File: src/rtl/flash_strobe_gen.sv
// Strobe generator: conditions run/rate switches and pulses o_enable once every L cycles.
// Optional run-bit debounce is enabled by defining STROBE_DEBOUNCE_EN.
module flash_strobe_gen #(
    parameter int     NB_COUNTER      = 32,
    parameter longint LIMIT_0         = 2**19,
    parameter longint LIMIT_1         = 2**20,
    parameter longint LIMIT_2         = 2**21,
    parameter longint LIMIT_3         = 2**22,
    parameter int     DEBOUNCE_CYCLES = 16
) (
    input  logic       clock,
    input  logic       i_reset,
    input  logic [2:0] i_sw,
    output logic       o_enable,
    output logic       o_running,
    output logic [1:0] o_rate
);

    // Elaboration-time guard on the configuration.
    if (LIMIT_0 < 1 || LIMIT_1 < 1 || LIMIT_2 < 1 || LIMIT_3 < 1 ||
        LIMIT_0 > (64'd1 << NB_COUNTER) || LIMIT_1 > (64'd1 << NB_COUNTER) ||
        LIMIT_2 > (64'd1 << NB_COUNTER) || LIMIT_3 > (64'd1 << NB_COUNTER) ||
        DEBOUNCE_CYCLES < 1) begin : g_bad_cfg
        $error("flash_strobe_gen: illegal LIMIT_k or DEBOUNCE_CYCLES");
    end

    // Limits are widened by one bit so LIMIT = 2**NB_COUNTER still yields an exact L-1.
    localparam logic [NB_COUNTER:0] LIM0 = (NB_COUNTER+1)'(LIMIT_0);
    localparam logic [NB_COUNTER:0] LIM1 = (NB_COUNTER+1)'(LIMIT_1);
    localparam logic [NB_COUNTER:0] LIM2 = (NB_COUNTER+1)'(LIMIT_2);
    localparam logic [NB_COUNTER:0] LIM3 = (NB_COUNTER+1)'(LIMIT_3);
    localparam logic [NB_COUNTER-1:0] LAST0 = NB_COUNTER'(LIM0 - 1'b1);
    localparam logic [NB_COUNTER-1:0] LAST1 = NB_COUNTER'(LIM1 - 1'b1);
    localparam logic [NB_COUNTER-1:0] LAST2 = NB_COUNTER'(LIM2 - 1'b1);
    localparam logic [NB_COUNTER-1:0] LAST3 = NB_COUNTER'(LIM3 - 1'b1);

    typedef enum logic {
        IDLE = 1'b0,
        RUN  = 1'b1
    } state_t;

    logic [2:0]            sync1_q, sync2_q;
    logic                  run_s, run_eff;
    logic [1:0]            rate_s;
    state_t                state_q, state_d;
    logic [NB_COUNTER-1:0] cnt_q, cnt_d, last_cnt;
    logic                  enable_q, enable_d;
    logic [1:0]            rate_q, rate_d;

    always_ff @(posedge clock or negedge i_reset) begin
        if (!i_reset) begin
            sync1_q <= '0;
            sync2_q <= '0;
        end else begin
            sync1_q <= i_sw;
            sync2_q <= sync1_q;
        end
    end

    assign run_s  = sync2_q[0];
    assign rate_s = sync2_q[2:1];

`ifdef STROBE_DEBOUNCE_EN
    localparam int NB_DEB = (DEBOUNCE_CYCLES > 1) ? $clog2(DEBOUNCE_CYCLES) : 1;
    localparam logic [NB_DEB-1:0] DEB_LAST = NB_DEB'(DEBOUNCE_CYCLES - 1);

    logic [NB_DEB-1:0] deb_cnt_q, deb_cnt_d;
    logic              run_f_q, run_f_d;

    // Any return of run_s to the accepted value restarts the stability window.
    always_comb begin
        run_f_d   = run_f_q;
        deb_cnt_d = '0;
        if (run_s != run_f_q) begin
            if (deb_cnt_q == DEB_LAST) begin
                run_f_d = run_s;
            end else begin
                deb_cnt_d = deb_cnt_q + 1'b1;
            end
        end
    end

    always_ff @(posedge clock or negedge i_reset) begin
        if (!i_reset) begin
            run_f_q   <= 1'b0;
            deb_cnt_q <= '0;
        end else begin
            run_f_q   <= run_f_d;
            deb_cnt_q <= deb_cnt_d;
        end
    end

    assign run_eff = run_f_q;
`else
    assign run_eff = run_s;
`endif

    // Period in effect follows the latched rate, so mid-period changes wait for the wrap.
    always_comb begin
        last_cnt = LAST0;
        case (rate_q)
            2'd0: last_cnt = LAST0;
            2'd1: last_cnt = LAST1;
            2'd2: last_cnt = LAST2;
            2'd3: last_cnt = LAST3;
            default: last_cnt = LAST0;
        endcase
    end

    always_comb begin
        state_d  = state_q;
        cnt_d    = cnt_q;
        enable_d = 1'b0;
        rate_d   = rate_q;
        case (state_q)
            IDLE: begin
                cnt_d = '0;
                if (run_eff) begin
                    state_d = RUN;
                    rate_d  = rate_s;
                end
            end
            RUN: begin
                if (!run_eff) begin
                    state_d = IDLE;
                    cnt_d   = '0;
                end else if (cnt_q == last_cnt) begin
                    cnt_d    = '0;
                    enable_d = 1'b1;
                    rate_d   = rate_s;
                end else begin
                    cnt_d = cnt_q + 1'b1;
                end
            end
            default: begin
                state_d = IDLE;
                cnt_d   = '0;
            end
        endcase
    end

    always_ff @(posedge clock or negedge i_reset) begin
        if (!i_reset) begin
            state_q  <= IDLE;
            cnt_q    <= '0;
            enable_q <= 1'b0;
            rate_q   <= 2'd0;
        end else begin
            state_q  <= state_d;
            cnt_q    <= cnt_d;
            enable_q <= enable_d;
            rate_q   <= rate_d;
        end
    end

    assign o_enable  = enable_q;
    assign o_running = (state_q == RUN);
    assign o_rate    = rate_q;

endmodule

File: config.mk
export PLATFORM = asap7
export DESIGN_NAME = flash_strobe_gen
export DESIGN_NICKNAME = d
export VERILOG_FILES = /design/src/rtl/flash_strobe_gen.sv
export SDC_FILE = /design/constraint.sdc
export NUM_CORES = 1
export LEC_CHECK = 0
export CAP_MARGIN = 5
export CORE_MARGIN = 1.5
export CORE_UTILIZATION = 40
export CORNER = BC
export CTS_BUF_LIST = BUFx16f_ASAP7_75t_R
export DETAILED_ROUTE_END_ITERATION = 8
export DONT_BUFFER_PORTS = 1
export HOLD_SLACK_MARGIN = 6.0
export PLACE_DENSITY_LB_ADDON = 0.08
export SLEW_MARGIN = 10
export SYNTH_ARGS = -nofsm -noshare
export SYNTH_HDL_FRONTEND = slang
export SYNTH_SLANG_ARGS = --single-unit
File: constraint.sdc
# times in ps, capacitances in fF
create_clock -name clock -period 650 [get_ports clock]
set_input_delay 0 -clock clock [delete_from_list [all_inputs] [get_ports clock]]
set_output_delay 0 -clock clock [all_outputs]
set_load 2 [all_outputs]
# Word-level counts from Yosys, hierarchy flattened
# Cells that the tools add are included.
# op_classes
addsub,1
multipliers,0
div,0
n_lt_le_gt_ge,0
n_eq_ne,7
shifts,0
muxes,12
bitwise,1
reduce_logical,2
# ops
op,count
$pmux 32 s4,1
$mux 32,2
$pmux 32 s2,1
$add 32x1->32 const B,1
$eq 32x32->1,1
$mux 2,3
$eq 2x2->1 const B,2
$mux 1,4
$ne 2x2->1 const B,2
$pmux 2 s2,1
$reduce_and 3->1,1
$eq 2x1->1 const B,1
$logic_not 2->1,1
$ne 2x1->1 const B,1
$not 1->1,1
# word_totals
ff_bits,42
latchBits,0
ram_bits,0
romBits,0
input_bits,5
out_inout_bits,4
word_cells,29
n_memories,0

# Longest topological paths before layout
# Gate-level depths: netlist of the first run.
# depth
word_depth,6
mapped_depth,7
ltp_nobuf,5

# Least setup slack after synthesis of the first run
# Ideal clock, no wire load.
# synth_timing
path_type,register -> register
startpoint,reg cnt_q[0]
endpoint,reg cnt_q[27]
setup_ps,14.8
arrival_time_ps,211.5
setup_slack_ps,423.7
stages_incl_launch_ff,8
n_path_buf,2
synth_period_minus_slack_ps,226.3
cell_sequence,DFFASRHQNx1 -> OR5x1 -> BUFx3 -> OR3x2 -> OR3x2 -> BUFx6f -> OAI21x1 -> AND3x2
# synth_between
elab_chain_len,4
# synth_lines
element,line,rtl
from (decl),46,"logic [NB_COUNTER-1:0] cnt_q, cnt_d, last_cnt;"
from (signal assigned),150,cnt_q <= cnt_d;
$add 32x1->32 / $eq 32x32->1 (equally long branches),"132, 127",
$mux 32 *,127,end else if (cnt_q == last_cnt) begin
$mux 32 *,124,if (!run_eff) begin
$pmux 32 s2 *,115,case (state_q)
net cnt_d[27],46,
# The timed path passes the listed nets; every way through them passes the cells marked *.
# A chain may end at the register's enable or synchronous reset.

# Worst setup path after layout of the first run
# layout_timing
startpoint,reg cnt_q[0]
endpoint,reg cnt_q[26]
# Same word-level chain as after synthesis.

==> results.cfg, run 1 <==
[run_status]
status = completed

[worst_setup_path]
crit_chain = OR5x1 -> OR3x1 -> NOR2x1 -> AOI21x1 -> OA211x2
critPathSlowestCell = DFFASRHQNx1
r2r-start = cnt_q[0]$_DFF_PN0_
timing.rr.end = cnt_q[26]$_DFF_PN0_
critPathArrivalTime_ps = 286
crit_required_ps = 676
rrSetupSlack_ps = 390
crit_fanout = 22
critPathBufInv = 0
critPathLaunchType = register
worstSetupPathType = reg -> reg
rr_worst_depth = 5
path_delay_family = simple AND/OR/NAND/NOR gates
end_kind = register
cpPeakStageDelay_ps = 53

[synthesis]
synth_seq_cells = 42
async_flop_share_pct = 100
synth_area_um2 = 30.5
synth-main-ff-cell = DFFASRHQNx1
netlist_instances = 190
synth_comb_area_leader = simple AND/OR/NAND/NOR gates
avgSynthCellArea_um2 = 0.160
synth_xor_area_share_pct = 3.69
synthSimpleGateAreaFrac_pct = 30.8
yosysMostFrequentCell = DFFASRHQNx1
synth_fa_ha_area_share_pct = 0
yosys.area.top_type = DFFASRHQNx1
ys_seq_area_share_pct = 52.3
ys_top_cells_by_area = DFFASRHQNx1 (52%), AND3x1 (5.5%), NAND2x1 (4.6%)
synth_common_cells = DFFASRHQNx1 (42), AND3x1 (19), NAND2x1 (16)
yosysWarnings = 1
synth_compound_area_share_pct = 9.72
synth.top_cell.area_share_pct = 52.3
synth_cell_type_count = 29

[pwr]
cellLeakagePower_nw = 16.6
ir_drop_uv = 1830
powerDensity_mw_per_mm2 = 5280

[grt]
grt_max_degree = 43
grt_usage_pct = 4.75
grt_first_pass_wirelength_um = 843
grt_pass1_vias = 1843
grt_remaining_overflow = 0

[drt]
wl_m2_um = 205
wl_m4_um = 27
drc_errors = 0
postRouteAntennaNets = 0
drt-pass1-iter-count = 2
drt-initial-drc-count = 69
wl_m3_um = 261
avgViaCountPerCell = 6.29
finalWirelength_um = 504
wire_per_inst_um = 1.62
dr_total_vias = 1962
highest_layer = M5

[sta]
setup_viol = 0
period_minus_slack_ps = 260
min_period_over_period_pct = 40.0
hold_viol_final = 0
fin_worst_skew_ps = 3.07
relSlewSlack_pct = 58.5
finalSetupTns_ps = 0
slew_violations = 0
setup_ws_ps = 390
worst_pin_slew_ps = 133
hold_slack_ps = 4.73
timing.fmax_mhz = 3840
rsz0062_at_grt = no

[final_layout]
fin_util_pct = 50.3
drive_above_1_share_pct = 26.4
nets = 254
syn_to_final_growth_pct = 20.2
antennaDiodeCount = 0
n_fill_cell = 365

[floorplanning]
rows = 31
core-area_um2 = 72.8
die_area_um2 = 137
io_pins = 9
fp.dieW_um = 11.7
die_h_um = 11.7
start_util_pct = 41.9

[clock_network]
insertion_delay_ps = 33
cts_buffer_depth = 2
tritoncts = done
cts_resized = 0
clk_pin_slew_ps = 11
cts_buffers = 5
cts_setup_buffers = 0
cts.sinks = 42
root_buffer = BUFx16f
cts_max_level = 2

[placed_design]
portBuffers = 0
dp_slack_ps = 392
dp_hpwl_um = 343
gp_congestion = 0.515

[run]
maxCapViolCount = 0

[hold_path]
hp-class = in -> async
flip-flops by register name (all words and copies together) (netlist names):
register   cells
cnt_q         32
o_rate         2
o_running      1
sync1_q        3
sync2_q        3
o_enable       1
stage by stage:
stage	power, W	instances	instance area (um^2)
2_1_floorplan	0.0000745	231	32.3
3_3_place_gp	0.0000756	287	33.5
3_5_place_dp	0.0000755	287	33.5
4_1_cts	0.000194	312	36.6
5_1_grt	0.000199	312	36.6
6_report	0.000193	312	36.6
cell type report:
type / instances / area [um^2] / share of cell area [%]
clock inverter: 3 / 0.248 / 0.677
sequential: 42 / 15.9 / 43.5
clock buffer: 5 / 1.60 / 4.38
tie: 42 / 1.84 / 5.02
inverter: 11 / 0.481 / 1.31
tap: 62 / 1.81 / 4.94
timing repair buffer: 17 / 1.24 / 3.39
multi-input combinational: 130 / 13.5 / 36.8
kinds of logic (layout without fill, tap and decap cells):
| group | Yosys count | after routing |
|---|---|---|
| and+or+nand+nor | 98 | 98 |
| DFF | 42 | 42 |
| AOI/OAI and AO/OA | 25 | 25 |
| buffers and inverters | 17 | 36 |
| xor gates and xnor gates | 7 | 7 |
| other | 1 | 42 |
worst max path at each step:
| stage | startpoint | end | cells after the start |
|---|---|---|---|
| floorplan | cnt_q[0]$_DFF_PN0_ | cnt_q[27]$_DFF_PN0_ | 7 |
| global route | cnt_q[0]$_DFF_PN0_ | cnt_q[26]$_DFF_PN0_ | 5 |
| detailed placement | cnt_q[0]$_DFF_PN0_ | cnt_q[26]$_DFF_PN0_ | 5 |
| finish | cnt_q[0]$_DFF_PN0_ | cnt_q[26]$_DFF_PN0_ | 5 |
| global placement | cnt_q[0]$_DFF_PN0_ | cnt_q[26]$_DFF_PN0_ | 5 |
| CTS | cnt_q[0]$_DFF_PN0_ | cnt_q[26]$_DFF_PN0_ | 5 |
routing by layer:
layer / up-vias / GRT usage [%]
M2: 1134 / 10.3
M5: 0 / 1.21
M4: 11 / 1.52
M1: 755 / -
M6: 0 / 0
M3: 62 / 9.99
M7: - / 0
cells in the final DEF (no fill, tap or decap):
| cell type | instances |
|---|---|
| INVx4 | 2 |
| OR2x2 | 8 |
| AOI21x1 | 3 |
| OA211x2 | 5 |
| AND2x2 | 8 |
| AND3x2 | 2 |
| NAND2x1 | 16 |
| NOR2x1 | 3 |
| INVx1 | 11 |
| TIEHIx1 | 42 |
| OR4x2 | 2 |
| OR2x4 | 1 |
| AOI211x1 | 2 |
| AO21x1 | 2 |
| OR3x1 | 8 |
| OR3x4 | 4 |
| OR3x2 | 3 |
| OAI21x1 | 12 |
| XOR2x2 | 6 |
| OR5x1 | 6 |
| INVx3 | 1 |
| BUFx16f | 5 |
| AND3x1 | 19 |
| OA21x2 | 1 |
| XNOR2x2 | 1 |
| BUFx2 | 17 |
| AND5x1 | 2 |
| AND4x1 | 7 |
| DFFASRHQNx1 | 42 |
| OR4x1 | 9 |
power breakdown:
group          total [W]  switching [W]  internal (W)
logic          0.0000155     0.00000959    0.00000590
registers      0.0000629     0.00000238     0.0000605
clock network   0.000115      0.0000421     0.0000726
total           0.000193      0.0000541      0.000139
what timing repair did:
item	CTS	global route
endpoints found under the setup margin	0	0
endpoints found under the hold margin	45	0
hold buffers	17	0
Note: power is estimated with default switching activity, not from simulation.
==> run 2, diff against run 1 <==
--- a/config.mk
+++ b/config.mk
@@ -5,6 +5,7 @@
 export SDC_FILE = /design/constraint.sdc
 export NUM_CORES = 1
 export LEC_CHECK = 0
+export ABC_AREA = 1
 export CAP_MARGIN = 5
 export CORE_MARGIN = 1.5
 export CORE_UTILIZATION = 40
==> constraint.sdc (replaced) <==
# times in ps, capacitances in fF
create_clock -name clock -period 232 [get_ports clock]
set_input_delay 0 -clock clock [delete_from_list [all_inputs] [get_ports clock]]
set_output_delay 0 -clock clock [all_outputs]
set_load 2 [all_outputs]
==> results.cfg, run 2 <==
[clock_network]
cts_buffers = 5
tritoncts = done
cts.sinks = 42
root_buffer = BUFx16f
cts_max_level = 2
cts_resized = 0
insertion_delay_ps = 33
clk_pin_slew_ps = 10
cts_buffer_depth = 2

[final_layout]
regMostFlops = cnt_q
fin_util_pct = 49.2
final_cell_mix = DFFASRHQNx1 (42), TIEHIx1 (42), INVx1 (37)
drive_above_1_share_pct = 30.1
reg_top3 = cnt_q x32, sync1_q x3, sync2_q x3
largest_register_ffs = 32
antennaDiodeCount = 0
nets = 330
syn_to_final_growth_pct = 19.2

[sta]
rsz0062_at_grt = no
min_period_over_period_pct = 95.9
fin_worst_skew_ps = 2.67
hold_viol_final = 0
setup_viol = 0
finalSetupTns_ps = 0
relSlewSlack_pct = 57.4
worst_pin_slew_ps = 136
period_minus_slack_ps = 222
slew_violations = 0
timing.fmax_mhz = 4490

[grt]
grt_first_pass_wirelength_um = 954
grt_pass1_vias = 2046
grt_max_degree = 43
grt_remaining_overflow = 0
grt_usage_pct = 4.56

[placed_design]
gp_congestion = 0.519
dp_hpwl_um = 424
portBuffers = 0

[synthesis]
yosysWarnings = 1
synth_common_cells = DFFASRHQNx1 (42), INVx1 (37), NAND2x1 (29), NOR2x1 (29), NOR2x2 (24)
synth_xor_area_share_pct = 9.44
avgSynthCellArea_um2 = 0.149
netlist_instances = 253
yosysMostFrequentCell = DFFASRHQNx1
synth_fa_ha_area_share_pct = 0
synth.top_cell.area_share_pct = 42.2
synthSimpleGateAreaFrac_pct = 35.6
ys_top_cells_by_area = DFFASRHQNx1 (42%), NOR2x2 (9.3%), NAND2x1 (6.7%)
synth_cell_type_count = 30
yosys.area.top_type = DFFASRHQNx1
ys_seq_area_share_pct = 42.2
async_flop_share_pct = 100
synth_compound_area_share_pct = 5.57
synth_area_um2 = 37.7
synth_seq_cells = 42
synth-main-ff-cell = DFFASRHQNx1
synth_comb_area_leader = simple AND/OR/NAND/NOR gates

[drt]
postRouteAntennaNets = 0
drt-pass1-iter-count = 2
drc_errors = 0
drt-initial-drc-count = 23
dr_total_vias = 2123
wire_per_inst_um = 1.42
avgViaCountPerCell = 5.36
finalWirelength_um = 564

[floorplanning]
die_h_um = 12.7
rows = 35
start_util_pct = 41.3
fp.dieW_um = 12.7
core-area_um2 = 91.3
die_area_um2 = 161
io_pins = 9

[worst_setup_path]
timing.rr.end = cnt_q[17]$_DFF_PN0_
cp-endpoint = cnt_q[17]$_DFF_PN0_
r2r-start = cnt_q[0]$_DFF_PN0_
crit_fanout = 8
startpoint = cnt_q[0]$_DFF_PN0_
rr_worst_depth = 9
crit_required_ps = 250
critPathLaunchType = register
rrSetupSlack_ps = 10
critPathArrivalTime_ps = 240
worstSetupPathType = reg -> reg
end_kind = register

[pwr]
cellLeakagePower_nw = 21.2
ir_drop_uv = 4740
powerDensity_mw_per_mm2 = 12200

[hold_path]
hp-class = in -> async

[run_status]
status = completed

[run]
maxCapViolCount = 0
[run 2: cell count changes after synthesis, sizes merged, moves of 6 or more]
| cell | previous run | this run |
|---|---|---|
| INV | 11 | 41 |
| OR4 | 11 | 2 |
| NOR2 | 3 | 53 |
| XOR2 | 6 | 17 |
| OR3 | 15 | 1 |
| OR2 | 9 | 1 |
| NAND2 | 16 | 33 |
| NAND3 | 0 | 9 |
| OR5 | 6 | 0 |
[run 2: critical path, cell delays in order, from the launching register on]
cell	delay (ps)
DFFASRHQNx1	51
NOR2x2	15
NAND2x2	16
NOR2x2	12
NAND2x2	15
NOR2x2	22
BUFx3	26
NAND2x1	10
XNOR2x2	28
NOR2x2	7
[run 2: worst min path at each step]
stage	startpoint	endpoint	slack (ps)	cells after the start
CTS	i_reset	sync2_q[2]$_DFF_PN0_	6	2
floorplan	i_reset	cnt_q[0]$_DFF_PN0_	-17	0
global route	i_reset	sync2_q[2]$_DFF_PN0_	9	2
finish	i_reset	sync2_q[2]$_DFF_PN0_	4	2
global placement	i_reset	sync1_q[1]$_DFF_PN0_	-16	0
detailed placement	i_reset	sync2_q[2]$_DFF_PN0_	-16	0
[run 2: layout make-up]
| cell class | instances | area (um^2) |
|---|---|---|
| clock inverters | 3 | 0.248 |
| well taps | 70 | 2.04 |
| repair buffers | 28 | 2.32 |
| inverters | 41 | 1.91 |
| clock buffers | 5 | 1.60 |
| tie cells | 42 | 1.84 |
| fillers | 479 | 46.4 |
| flip-flops and latches | 42 | 15.9 |
| multi-input cells | 165 | 19.1 |
[run 2: timing repair]
| item | in CTS | in global routing |
|---|---|---|
| setup buffers | 0 | 1 |
| hold buffers | 17 | 0 |
| hold endpoints to repair | 45 | 0 |
| setup endpoints to repair | 0 | 2 |
[run 2: per-stage QoR]
stage | hold slack [ps] | power, W | cells | instance area (um^2) | setup WS, ps
2_1_floorplan | -16.9 | 0.000215 | 294 | 39.5 | 16.4
4_1_cts | 6.10 | 0.000552 | 395 | 44.9 | 8.18
3_5_place_dp | -15.9 | 0.000217 | 370 | 41.8 | 11.4
5_1_grt | 9.05 | 0.000566 | 396 | 45.0 | 1.72
3_3_place_gp | -15.9 | 0.000216 | 370 | 41.8 | 13.5
6_report | 3.90 | 0.000548 | 396 | 45.0 | 9.52
[run 2: report_power, final]
| part | internal (W) | total, W | switching, W | leakage, nW |
|---|---|---|---|---|
| logic | 0.0000166 | 0.0000508 | 0.0000343 | 15.1 |
| registers | 0.000168 | 0.000174 | 0.00000568 | 4.35 |
| clock network | 0.000203 | 0.000323 | 0.000120 | 1.81 |
[run 2: per-layer routing]
layer / wire, um / global-route usage [%] / share of wire (%) / up-vias
M2: 229 / 9.70 / 41 / 1198
M3: 299 / 9.71 / 53 / 44
M5: 13 / 1.30 / 2.3 / 0
M7: 0 / 0 / 0 / -
M6: 0 / 0 / 0 / 0
M1: - / - / - / 869
M4: 21 / 1.43 / 3.7 / 12
[run 2: logic make-up after synthesis]
group / after synthesis
XOR/XNOR: 22
AO/OA/AOI/OAI: 19
buffers and inverters: 45
AND/OR/NAND/NOR: 124
flip-flops: 42
other: 1
==> run 3, diff against run 2 <==
==> constraint.sdc (replaced) <==
# times in ps, capacitances in fF
create_clock -name clock -period 180 [get_ports clock]
set_input_delay 0 -clock clock [delete_from_list [all_inputs] [get_ports clock]]
set_output_delay 0 -clock clock [all_outputs]
set_load 2 [all_outputs]
==> results.cfg, run 3 (same netlist as run 2, synthesis figures left out) <==
[run_status]
status = finished, violations left
violations = setup timing

[sta]
worst_pin_slew_ps = 135
min_period_over_period_pct = 115
relSlewSlack_pct = 57.9
setup_viol = 28
fin_worst_skew_ps = 2.71
rsz0062_at_grt = yes
setup_ws_ps = -26.7
period_minus_slack_ps = 207
timing.fmax_mhz = 4840
finalSetupTns_ps = -583
hold_viol_final = 0
slew_violations = 0

[worst_setup_path]
rrSetupSlack_ps = -27
critPathBufInv = 1
path_delay_family = simple AND/OR/NAND/NOR gates
worstSetupPathType = reg -> reg
crit_required_ps = 198
r2r-start = o_rate[0]$_DFFE_PN0P_
crit_fanout = 13
critPathSlowestCell = DFFASRHQNx1
crit_path_frequent_cell = NOR2x1
timing.rr.end = cnt_q[7]$_DFF_PN0_
rr_worst_depth = 9
critPathArrivalTime_ps = 225
end_kind = register
crit_chain = NOR2x1 -> XOR2x1 -> NOR2x1 -> NAND2x1 -> NOR2x1 -> AOI21x1 -> NAND2x2 -> BUFx24 -> NOR2x2
critPathLaunchType = register
cpPeakStageDelay_ps = 53
startpoint = o_rate[0]$_DFFE_PN0P_

[grt]
grt_max_degree = 43
grt_usage_pct = 5.02
grt_first_pass_wirelength_mm = 1.06
grt_remaining_overflow = 0
grt_pass1_vias = 2327

[clock_network]
clk_pin_slew_ps = 11
cts_max_level = 2
cts.sinks = 42
cts_buffers = 5
insertion_delay_ps = 33
root_buffer = BUFx16f
tritoncts = done
cts_buffer_depth = 2

[pwr]
p_int_w = 0.000511
power_frac_clock_pct = 58.1
ir_drop_uv = 7410
switching_share_pct = 29.3
cellLeakagePower_nw = 29.7
seq_power_share_pct = 30.9
p_comb_share_pct = 11.0
powerDensity_mw_per_mm2 = 14200
switchingPower_w = 0.000212

[hold_path]
hp-class = in -> reg
whs_path_depth = 5
hp-start = i_sw[2]
min_to = sync1_q[2]$_DFF_PN0_

[final_layout]
nets = 388
final_cell_mix = BUFx3 (62), DFFASRHQNx1 (42), TIEHIx1 (42)
reg_top3 = cnt_q x32, sync1_q x3, sync2_q x3
n_fill_cell = 497
largest_register_ffs = 32
syn_to_final_growth_pct = 34.8
regMostFlops = cnt_q
final_common_cell = BUFx3
instances_no_fill = 454
antennaDiodeCount = 0
drive_above_1_share_pct = 42.2

[drt]
drc_errors = 0
dr_total_vias = 2329
finalWirelength_um = 613
drt-initial-drc-count = 6
avgViaCountPerCell = 5.13
postRouteAntennaNets = 0
wire_per_inst_um = 1.35
drt-pass1-iter-count = 2

[floorplanning]
core-area_um2 = 91.3
die_area_um2 = 161
start_util_pct = 41.3
die_h_um = 12.7
rows = 35
fp.dieW_um = 12.7
io_pins = 9

[run]
maxCapViolCount = 0

[placed_design]
gp_congestion = 0.506
dp_cells = 422
dp_hpwl_um = 461
portBuffers = 0
run 3: cell types whose count changed in the layout (fill, tap and decap cells not counted), moves of 2 or more:
cell and change:
BUFx3 +53, BUFx6f +2, INVx1 -2, INVx2 +2, NAND2x1 -2, NAND2x2 +2
run 3: what timing repair did:
| item | CTS | global route |
|---|---|---|
| hold buffers | 17 | 1 |
| setup buffers | 3 | 3 |
| hold endpoints to repair | 45 | 2 |
| endpoints found under the setup margin | 31 | 31 |
| resized for setup | 6 | 4 |
| pin swaps | 8 | 10 |
run 3: how the worst max path moves through the flow:
stage,endpoint,slack [ps],depth (start not counted)
after floorplan,cnt_q[10]$_DFF_PN0_,-32,9
after global placement,cnt_q[24]$_DFF_PN0_,-22,9
after detailed placement,cnt_q[27]$_DFF_PN0_,-23,10
after CTS,cnt_q[10]$_DFF_PN0_,-24,9
after global routing,cnt_q[20]$_DFF_PN0_,-32,9
final,cnt_q[7]$_DFF_PN0_,-27,9
run 3: tightest hold or removal path, stage by stage:
cell and delay (ps):
BUFx2 11, BUFx2 12, BUFx2 12, BUFx2 12
BUFx2 12
run 3: layout make-up:
cell class	instances	area (um^2)	area share, %
clock buffers	5	1.60	3.15
clock inverters	3	0.248	0.488
inverters	41	1.95	3.84
multi-input cells	165	19.4	38.1
flip-flops and latches	42	15.9	31.3
well taps	70	2.04	4.01
tie cells	42	1.84	3.61
repair buffers	86	7.87	15.5
run 3: per-layer routing:
layer / vias to the layer above / wire length (um) / GRT usage [%]
M1: 985 / - / -
M2: 1289 / 247 / 10.6
M3: 43 / 332 / 11.2
M4: 12 / 23 / 1.31
M5: 0 / 10 / 1.02
M6: 0 / 0 / 0
M7: - / 0 / 0
run 3: power by group through the flow:
stage | registers (W) | logic [W] | clock network (W)
floorplan | 0.000228 | 0.0000488 | 0
global placement | 0.000227 | 0.0000619 | 0
detailed placement | 0.000228 | 0.0000621 | 0
CTS | 0.000224 | 0.0000783 | 0.000426
global route | 0.000223 | 0.0000845 | 0.000440
finish | 0.000223 | 0.0000798 | 0.000420
run 3: through the flow:
step | power, W | area, um^2 | hold WS (ps) | setup slack [ps] | util, %
2_1_floorplan | 0.000277 | 39.5 | -16.9 | -32.2 | -
3_3_place_gp | 0.000289 | 46.7 | -15.9 | -21.9 | 51.1
3_5_place_dp | 0.000290 | 46.7 | -16.1 | -22.6 | 51.1
4_1_cts | 0.000727 | 50.4 | 6.94 | -23.6 | 55.1
5_1_grt | 0.000748 | 50.8 | 13.4 | -31.9 | 55.7
6_report | 0.000723 | 50.8 | 13.4 | -26.7 | 55.7
